$ cat src/rtl/prog_loader.sv
// Program-memory loader: parses a LEN / data words / CSUM byte frame, writes
// 16-bit words into program RAM and holds the core in reset until the frame verifies.
module prog_loader #(
    parameter int PC_WIDTH = 4
) (
    input  logic                clk,
    input  logic                reset,
    input  logic                start,
    input  logic                byte_valid,
    input  logic [7:0]          byte_data,
    output logic                byte_ready,
    output logic                we,
    output logic [PC_WIDTH-1:0] waddr,
    output logic [15:0]         wdata,
    output logic                core_reset,
    output logic                done,
    output logic                error
);
    localparam int DEPTH = 1 << PC_WIDTH;

    typedef enum logic [2:0] {
        S_IDLE,
        S_LEN,
        S_LO,
        S_HI,
        S_CSUM,
        S_DONE,
        S_ERR
    } state_t;

    state_t              state_q, state_d;
    logic [PC_WIDTH:0]   n_q, n_d;
    logic [PC_WIDTH:0]   idx_q, idx_d;
    logic [PC_WIDTH:0]   idx_inc;
    logic [7:0]          sum_q, sum_d;
    logic [7:0]          lo_q, lo_d;
    logic                we_q, we_d;
    logic [PC_WIDTH-1:0] waddr_q, waddr_d;
    logic [15:0]         wdata_q, wdata_d;
    logic                xfer;
    logic                len_bad;

    assign byte_ready = (state_q == S_LEN) || (state_q == S_LO) ||
                        (state_q == S_HI)  || (state_q == S_CSUM);
    assign xfer       = byte_valid && byte_ready;
    assign idx_inc    = idx_q + (PC_WIDTH+1)'(1);
    assign len_bad    = (byte_data == 8'd0) || ({1'b0, byte_data} > 9'(DEPTH));

    always_comb begin
        state_d = state_q;
        n_d     = n_q;
        idx_d   = idx_q;
        sum_d   = sum_q;
        lo_d    = lo_q;
        we_d    = 1'b0;
        waddr_d = waddr_q;
        wdata_d = wdata_q;
        unique case (state_q)
            S_IDLE, S_DONE, S_ERR: begin
                if (start) state_d = S_LEN;
            end
            S_LEN: begin
                if (xfer) begin
                    if (len_bad) begin
                        state_d = S_ERR;
                    end else begin
                        n_d     = byte_data[PC_WIDTH:0];
                        idx_d   = '0;
                        sum_d   = 8'd0;
                        state_d = S_LO;
                    end
                end
            end
            S_LO: begin
                if (xfer) begin
                    lo_d    = byte_data;
                    sum_d   = sum_q + byte_data;
                    state_d = S_HI;
                end
            end
            S_HI: begin
                // Word is registered here and appears on the RAM port next cycle.
                if (xfer) begin
                    sum_d   = sum_q + byte_data;
                    we_d    = 1'b1;
                    waddr_d = idx_q[PC_WIDTH-1:0];
                    wdata_d = {byte_data, lo_q};
                    idx_d   = idx_inc;
                    state_d = (idx_inc == n_q) ? S_CSUM : S_LO;
                end
            end
            S_CSUM: begin
                if (xfer) state_d = (byte_data == sum_q) ? S_DONE : S_ERR;
            end
            default: state_d = S_IDLE;
        endcase
    end

    always_ff @(posedge clk) begin
        if (reset) begin
            state_q <= S_IDLE;
            n_q     <= '0;
            idx_q   <= '0;
            sum_q   <= 8'd0;
            lo_q    <= 8'd0;
            we_q    <= 1'b0;
            waddr_q <= '0;
            wdata_q <= 16'd0;
        end else begin
            state_q <= state_d;
            n_q     <= n_d;
            idx_q   <= idx_d;
            sum_q   <= sum_d;
            lo_q    <= lo_d;
            we_q    <= we_d;
            waddr_q <= waddr_d;
            wdata_q <= wdata_d;
        end
    end

    assign we         = we_q;
    assign waddr      = waddr_q;
    assign wdata      = wdata_q;
    assign done       = (state_q == S_DONE);
    assign error      = (state_q == S_ERR);
    assign core_reset = (state_q != S_DONE);

endmodule

$ cat config.mk
export PLATFORM = asap7
export DESIGN_NAME = prog_loader
export DESIGN_NICKNAME = d
export VERILOG_FILES = /design/src/rtl/prog_loader.sv
export SDC_FILE = /design/constraint.sdc
export NUM_CORES = 1
export LEC_CHECK = 0
export BUFFER_PORTS_ARGS = -buffer_cell BUFx2_ASAP7_75t_R
export CAP_MARGIN = 40
export CORE_MARGIN = 2.5
export CORE_UTILIZATION = 53
export CORNER = BC
export DETAILED_ROUTE_END_ITERATION = 8
export GPL_ROUTABILITY_DRIVEN = 0
export PLACE_DENSITY = 0.74
export SYNTH_ARGS = -nofsm -noshare
export SYNTH_HDL_FRONTEND = slang
export SYNTH_SLANG_ARGS = --single-unit
$ cat constraint.sdc
# times in ps, capacitances in fF
create_clock -name clk -period 230 [get_ports clk]
set_clock_uncertainty 5 [all_clocks]
set_input_delay 23 -clock clk [delete_from_list [all_inputs] [get_ports clk]]
set_output_delay 23 -clock clk [all_outputs]
set_load 2 [all_outputs]
==> impl_metrics.py, run 1 <==
metrics = {
    "outcome": {
        "status": "finished clean",
    },
    "layout": {
        "fillers": 440,
        "syn2layout_area_growth_pct": 11.48,
        "final_common_cell": "DFFHQNx1",
        "fin_area_sq_um": 47.87,
        "final_cell_mix": "DFFHQNx1 (50), INVx1 (44), BUFx2 (41)",
        "nets": 387,
        "diodes": 0,
        "drive_above_1_share": 0.3904,
    },
    "critical_path": {
        "required_ps": 259,
        "r2r_cells": 7,
        "slowest_stage": "DFFHQNx1",
        "startpoint_type": "register",
        "timing.critical_path.from": "sum_q[1]",
        "crit_chain": "INVx1, FAx1, MAJx2, MAJx2, XNOR2x2, AND3x1, OA31x2",
        "worst-path-max-fanout": 3,
        "critPathMostFrequentCell": "MAJx2",
        "path_buf_inv": 1,
        "crit_cells": 7,
        "crit_arrival_ps": 247,
        "rr_startpoint": "sum_q[1]",
        "slowest_delay_ps": 48,
        "end_kind": "register",
        "critPathTopFamily": "adder cells",
        "worstSetupPathType": "register to register",
    },
    "route": {
        "finalWirelength_um": 825,
        "routedWlPerCell_um": 1.884,
        "m2Wirelength_um": 350,
        "vias": 3028,
        "viasPerCell": 6.913,
        "ant_nets": 0,
        "first_pass_iters": 4,
        "wl_m4_um": 95,
        "drt_iter0_markers": 84,
        "drc": 0,
        "wl_m3_um": 365,
    },
    "timing": {
        "tns_ps": 0,
        "tightest_slew_ps": 73.86,
        "hold_slack_ps": 1.001,
        "maxSlewHeadroom": 0.7692,
        "final_hold_viol_count": 0,
        "period_needed_ps": 217.7,
        "setup_viol": 0,
        "clock.fmax_mhz": 4594,
        "slew_violations": 0,
        "rsz0062_at_grt": "no",
        "post-route-period-util": 0.9464,
    },
    "clocking": {
        "cts.sinks": 50,
        "path_clk_slew_ps": 36,
        "cts_setup_buffers": 0,
        "hold_buffers": 0,
        "h-tree-depth": 2,
        "cts_tree": "built",
        "root_buffer": "BUFx2",
        "insertion_delay_ps": 43,
        "postCtsResizedCells": 0,
        "cts_buffers": 5,
        "clockBufferDepth": 2,
    },
    "placed_design": {
        "io_buffers": 36,
        "dp_hpwl_um": 624.6,
        "postPlaceCellArea_sq_um": 46.63,
    },
    "synth": {
        "synthXorXnorAreaFrac": 0.06044,
        "synth-compound-area-share": 0.2336,
        "ys_ff_latch": 50,
        "synth_fp_nets": 355,
        "ys_seq_area_frac": 0.3396,
        "synth.largest_area_cell": "DFFHQNx1",
        "avgSynthCellArea_sq_um": 0.1255,
        "ys_types": 36,
        "syn_area_sq_um": 42.94,
        "synth_area_leaders": "DFFHQNx1 (34%), OA211x2 (11%), NAND2x1 (7.7%), INVx1 (4.5%), XNOR2x2 (4.1%)",
        "yosys.area_share.simple": 0.2550,
        "synthAdderAreaFrac": 0.01392,
        "synth_cells": 342,
        "yosys_warnings": 1,
        "synth_comb_area_leader": "simple AND/OR/NAND/NOR gates",
        "synth_top_area_frac": 0.3396,
    },
    "global_routing": {
        "grt_pass1_wl_um": 1341,
        "grt_usage": 0.05062,
        "grt_max_degree": 31,
        "grt_pass1_vias": 2805,
        "gr-total-overflow": 0,
    },
    "floorplanning": {
        "core_area_sq_um": 76.98,
        "die_h_um": 14,
        "boundaryPins": 37,
        "start_util": 0.5578,
        "rows": 32,
        "die_area_sq_um": 196.0,
        "dieWidth_um": 14,
    },
    "pwr": {
        "leakagePower_nw": 32.23,
        "power_density_nw_per_um2": 24230,
        "vdd_drop_max_v": 0.007338,
        "total_power_w": 0.001160,
    },
    "worst_hold_path": {
        "whs_path_depth": 2,
        "hp-start": "byte_data[3]",
        "hold_path.class": "input pin to register",
    },
    "run": {
        "cap_violations": 0,
    },
}
## metal layers
metal  share of wire  track usage
M7                 0            0
M6                 0            0
M5             0.017      0.01088
M4              0.12      0.01753
M3              0.44      0.09343
M2              0.42       0.1241
## worst paths after layout
path / slack, ps / endpoint
hold reg to reg: 48 / sum_q[1]
hold / removal: 1 / lo_q[3]
setup / recovery: 12 / sum_q[4]
setup reg to reg: 12 / sum_q[4]
## per-stage QoR
stage | std cells | utilization | worst slack, ps
2_1_floorplan | 342 | - | 10.15
3_3_place_gp | 431 | 0.6057 | 17.33
3_5_place_dp | 431 | 0.6057 | 15.18
4_1_cts | 438 | 0.6218 | 13.29
5_1_grt | 438 | 0.6218 | 5.717
6_report | 438 | 0.6218 | 12.33
## registers in the layout, indices dropped and copies added (netlist names)
register / cells
sum_q: 8
waddr: 4
state_q: 3
idx_q: 5
lo_q: 8
we: 1
n_q: 5
wdata: 16
## area by class of cell
cell class	count	area, sq um	share of cell area
Clock buffer	7	1.239	0.02589
Multi-Input combinational cell	221	24.17	0.5050
Inverter	45	2.012	0.04203
Sequential cell	50	14.58	0.3046
Tap cell	64	1.866	0.03899
Timing Repair Buffer	51	3.995	0.08346
## power breakdown
group / internal [W] / switching (W) / total, W
registers: 0.000404 / 0.0000307 / 0.000435
clock network: 0.000146 / 0.000111 / 0.000257
logic: 0.000215 / 0.000253 / 0.000468
total: 0.000765 / 0.000394 / 0.00116
## synth_stat cells
cell type  number
DFFHQNx1       50
INVx1          44
OA211x2        39
NAND2x1        38
OR3x1          19
BUFx2          17
AND3x1         15
AOI21x1        12
AND2x2         11
AO21x1         11
XNOR2x2        11
OR2x2           9
OR4x1           8
BUFx3           6
NOR2x1          6
NOR3x1          6
OA21x2          6
AO221x1         3
MAJx2           3
OA31x2          3
OAI21x1         3
XOR2x2          3
AND4x1          2
BUFx6f          2
OA22x2          2
OR5x1           2
XNOR2x1         2
AO22x1          1
AO32x1          1
AOI211x1        1
AOI221x1        1
BUFx4f          1
FAx1            1
INVx4           1
NAND3x1         1
OAI22x1         1
## cells by family after synthesis
group,count (synthesis)
AO/OA/AOI/OAI,84
XOR/XNOR,16
AND/OR/NAND/NOR,117
buffers and inverters,71
adder cells (fa/ha/maj),4
flip-flops,50
Note: power is estimated with default switching activity, not from simulation.
==> run 2: changes to the inputs <==
Settings changed: CTS_BUF_LIST set to BUFx16f_ASAP7_75t_R.
==> run 2 against run 1 <==
Net effect:
- utilization up 1.3 points
- wire length up 1.6%
- cell count unchanged
- largest power group unchanged
- via count about the same
- design area up 2.1%
- register-to-register slack better by 4 ps
- worst setup slack better by 4.5 ps
- sequential power up 0.9%
- fmax up 2.1%
- critical endpoint unchanged
- sequential share of layout area down 0.63 points
- non-clock buffer count unchanged
==> impl_metrics.py, run 2 (synthesis results as in run 1) <==
metrics = {
    "outcome": {
        "status": "finished clean",
    },
    "pwr": {
        "vdd_drop_max_v": 0.007466,
        "leakagePower_nw": 33.38,
        "power_density_nw_per_um2": 26970,
    },
    "critical_path": {
        "startpoint_type": "register",
        "path_buf_inv": 1,
        "slowest_stage": "DFFHQNx1",
        "worstSetupPathType": "register to register",
        "critPathMostFrequentCell": "MAJx2",
        "slowest_delay_ps": 38,
        "crit_chain": "INVx1, AND2x2, FAx1, MAJx2, MAJx2, XNOR2x2, AND3x1, OA31x2",
        "required_ps": 249,
        "worst-path-max-fanout": 3,
        "critPathTopFamily": "adder cells",
        "end_kind": "register",
        "crit_arrival_ps": 232,
    },
    "clocking": {
        "cts_setup_buffers": 0,
        "cts_tree": "built",
        "clockBufferDepth": 2,
        "path_clk_slew_ps": 11,
        "h-tree-depth": 2,
        "root_buffer": "BUFx16f",
        "postCtsResizedCells": 0,
        "insertion_delay_ps": 33,
        "cts_buffers": 5,
        "hold_buffers": 0,
        "cts.sinks": 50,
    },
    "layout": {
        "final_common_cell": "DFFHQNx1",
        "drive_above_1_share": 0.3904,
        "nets": 387,
        "largest_reg_flops": 16,
        "syn2layout_area_growth_pct": 13.82,
        "final_cell_mix": "DFFHQNx1 (50), INVx1 (44), OA211x2 (39)",
        "finalNonFillerCells": 438,
        "diodes": 0,
    },
    "placed_design": {
        "io_buffers": 36,
        "dp.cells": 431,
        "dp_hpwl_um": 624.6,
    },
    "timing": {
        "slew_violations": 0,
        "tightest_slew_ps": 75.06,
        "clock.fmax_mhz": 4691,
        "post-route-period-util": 0.9269,
        "period_needed_ps": 213.2,
        "tns_ps": 0,
        "maxSlewHeadroom": 0.7654,
        "setup_viol": 0,
        "rsz0062_at_grt": "no",
        "final_hold_viol_count": 0,
    },
    "global_routing": {
        "grt_pass1_vias": 2815,
        "grt_usage": 0.05097,
        "grt_max_degree": 31,
        "gr-total-overflow": 0,
        "grt_pass1_wl_um": 1348,
    },
    "floorplanning": {
        "die_h_um": 14,
        "rows": 32,
        "core_area_sq_um": 76.98,
        "dieWidth_um": 14,
        "boundaryPins": 37,
        "start_util": 0.5578,
        "die_area_sq_um": 196.0,
    },
    "route": {
        "drc": 0,
        "drt_iter0_markers": 83,
        "finalWirelength_um": 838,
        "routedWlPerCell_um": 1.913,
        "vias": 3031,
        "ant_nets": 0,
        "first_pass_iters": 4,
        "viasPerCell": 6.920,
    },
    "run": {
        "cap_violations": 0,
    },
    "worst_hold_path": {
        "hold_path.class": "input pin to register",
    },
}
## run 2: cell types whose count changed in the layout (fill, tap and decap cells not counted)
cell and change:
BUFx16f +7, BUFx24 -2, BUFx2 -5
## run 2: final timing paths
kind	start	end	slack [ps]	cells past startpoint
setup reg to reg	sum_q[0]	sum_q[4]	17	8
hold reg to reg	sum_q[1]	sum_q[1]	45	2
setup / recovery	sum_q[0]	sum_q[4]	17	8
hold / removal	reset	state_q[0]	14	3
## run 2: stage by stage
stage               utilization  cell area (sq um)  power [W]  setup WS, ps  hold slack (ps)
floorplan                     -              42.94  0.0008499         10.15            29.08
global placement         0.6057              46.63  0.0009132         17.33            45.11
detailed placement       0.6057              46.63  0.0009158         15.18            45.57
CTS                      0.6348              48.87   0.001320         17.44            14.64
global route             0.6348              48.87   0.001352         12.93            13.82
finish                   0.6348              48.87   0.001318         16.81            13.78
## run 2: cell type report
cell class                 instances  area, sq um
inverter                          45        2.012
clock buffer                       7        2.245
fill                             429        28.11
tap                               64        1.866
timing repair buffer              51        3.995
multi-input combinational        221        24.17
sequential                        50        14.58
## run 2: power by group
| group | internal, W | switching [W] |
|---|---|---|
| clock | 0.000276 | 0.000134 |
| sequential | 0.000408 | 0.0000308 |
| combinational | 0.000215 | 0.000254 |
## run 2: worst register-to-register path, delay by kind of cell (launching register included)
kind            cells  stage delay, ps
compound gates      1              22
xor+xnor            1              23
fa+ha+maj           3              67
buf+inv             1              13
flops               1              38
simple gates        2              38
## run 2: per-layer routing
metal | track usage | vias to the layer above | wire length [um]
M1 | - | 1224 | -
M2 | 0.1242 | 1664 | 364
M3 | 0.09297 | 129 | 373
M4 | 0.02055 | 14 | 86
M5 | 0.01026 | 0 | 13
M6 | 0 | 0 | 0
M7 | 0 | - | 0
==> run 3: changes to the inputs <==
Settings changed: MAX_ROUTING_LAYER set to M5.
==> run 3 against run 2 <==
Net effect:
- die area unchanged
- worst hold slack improved by 0.62 ps
- combinational power about the same
- worst setup slack improved by 1.5 ps
- fmax increased by 0.71%
- cell count increased by 0.23%
- design area decreased by 0.33%
- clock power fell by 7.5%
- sequential cell count did not move
- critical path depth unchanged
- highest routed layer unchanged
==> impl_metrics.py, run 3 (synthesis results as in run 1) <==
metrics = {
    "outcome": {
        "status": "finished clean",
    },
    "layout": {
        "fin_area_sq_um": 48.71,
        "largest_reg_flops": 16,
        "fillers": 426,
        "final_common_cell": "DFFHQNx1",
        "drive_above_1_share": 0.3920,
        "finalNonFillerCells": 439,
        "nets": 387,
        "final_cell_mix": "DFFHQNx1 (50), INVx1 (44), OA211x2 (39)",
        "diodes": 0,
        "syn2layout_area_growth_pct": 13.45,
    },
    "timing": {
        "hold_slack_ps": 14.40,
        "tns_ps": 0,
        "slew_violations": 0,
        "final_hold_viol_count": 0,
        "post-route-period-util": 0.9204,
        "rsz0062_at_grt": "no",
        "tightest_slew_ps": 71.71,
        "setup_viol": 0,
        "clock.fmax_mhz": 4724,
        "period_needed_ps": 211.7,
        "maxSlewHeadroom": 0.7759,
    },
    "floorplanning": {
        "rows": 32,
        "die_area_sq_um": 196.0,
        "die_h_um": 14,
        "boundaryPins": 37,
        "dieWidth_um": 14,
        "start_util": 0.5578,
        "core_area_sq_um": 76.98,
    },
    "route": {
        "viasPerCell": 6.900,
        "routedWlPerCell_um": 1.895,
        "drt_iter0_markers": 84,
        "finalWirelength_um": 832,
        "ant_nets": 0,
        "drc": 0,
        "first_pass_iters": 2,
        "vias": 3029,
    },
    "critical_path": {
        "startpoint_type": "register",
        "timing.critical_path.from": "sum_q[0]",
        "worstSetupPathType": "register to register",
        "r2r_slack_ps": 18,
        "end_kind": "register",
        "rr_startpoint": "sum_q[0]",
        "crit-reg2reg-capture": "sum_q[4]",
        "crit_arrival_ps": 232,
        "required_ps": 250,
        "crit_end": "sum_q[4]",
        "worst-path-max-fanout": 3,
        "r2r_cells": 8,
    },
    "global_routing": {
        "gr-total-overflow": 0,
        "grt_pass1_wl_um": 1342,
        "grt_usage": 0.06575,
        "grt_pass1_vias": 2829,
        "grt_max_degree": 31,
    },
    "clocking": {
        "cts.sinks": 50,
        "insertion_delay_ps": 33,
        "postCtsResizedCells": 0,
        "hold_buffers": 0,
        "cts_buffers": 5,
        "cts_tree": "built",
        "root_buffer": "BUFx16f",
        "clockBufferDepth": 2,
        "cts_setup_buffers": 0,
        "h-tree-depth": 2,
        "path_clk_slew_ps": 11,
    },
    "placed_design": {
        "io_buffers": 36,
        "dp_hpwl_um": 627.6,
        "dp.cells": 431,
        "postPlaceCellArea_sq_um": 46.63,
    },
    "worst_hold_path": {
        "hold_path.class": "input pin to register",
    },
    "pwr": {
        "leakagePower_nw": 33.17,
        "vdd_drop_max_v": 0.008062,
        "power_density_nw_per_um2": 26430,
    },
    "run": {
        "cap_violations": 0,
    },
}
## run 3: cell count changes in the layout (fill, tap and decap cells not counted), sizes merged
cell | previous run | this run
BUF | 58 | 57
INV | 45 | 47
## run 3: cell type report
type / instances / area (sq um) / share of cell area
Inverter: 45 / 2.012 / 0.04130
Multi-Input combinational cell: 221 / 24.17 / 0.4963
Clock buffer: 6 / 1.925 / 0.03951
Tap cell: 64 / 1.866 / 0.03831
Sequential cell: 50 / 14.58 / 0.2993
Clock inverter: 2 / 0.1604 / 0.003292
Timing Repair Buffer: 51 / 3.995 / 0.08201
## run 3: power breakdown
group          leakage (nW)  internal [W]  switching [W]  total [W]
Combinational          22.9      0.000215       0.000254   0.000469
Sequential             8.22      0.000408      0.0000308   0.000439
Clock                  2.07      0.000242       0.000138   0.000380
Total                  33.2      0.000865       0.000423    0.00129
## run 3: worst min-delay path by stage
stage            startpoint       end  cells after the start
2_1_floorplan  byte_data[1]   lo_q[1]                      1
3_3_place_gp       sum_q[1]  sum_q[1]                      2
3_5_place_dp       sum_q[1]  sum_q[1]                      2
4_1_cts        byte_data[3]   lo_q[3]                      2
5_1_grt        byte_data[3]   lo_q[3]                      2
6_report              reset  sum_q[1]                      3
## run 3: metal layers
layer	up-vias	global-route usage	wire [um]
M1	1224	-	-
M2	1629	0.1175	346
M3	164	0.09328	365
M4	12	0.02378	105
M5	0	0.01190	14
M6	0	-	0
M7	-	-	0
## run 3: metrics by stage
step                      total power [W]    util  worst slack (ps)
after detailed placement        0.0009166  0.6057             15.10
after floorplan                 0.0008499       -             10.15
final                            0.001288  0.6328             18.32
after global placement          0.0009133  0.6057             17.32
after global routing             0.001324  0.6328             13.05
after CTS                        0.001291  0.6328             18.11
## run 3: critical path: stages (launching register included)
cell and delay [ps]:
DFFHQNx1 38, INVx1 13, AND2x2 18, FAx1 19, MAJx2 26, MAJx2 21, XNOR2x2 23, AND3x1 19
OA31x2 21
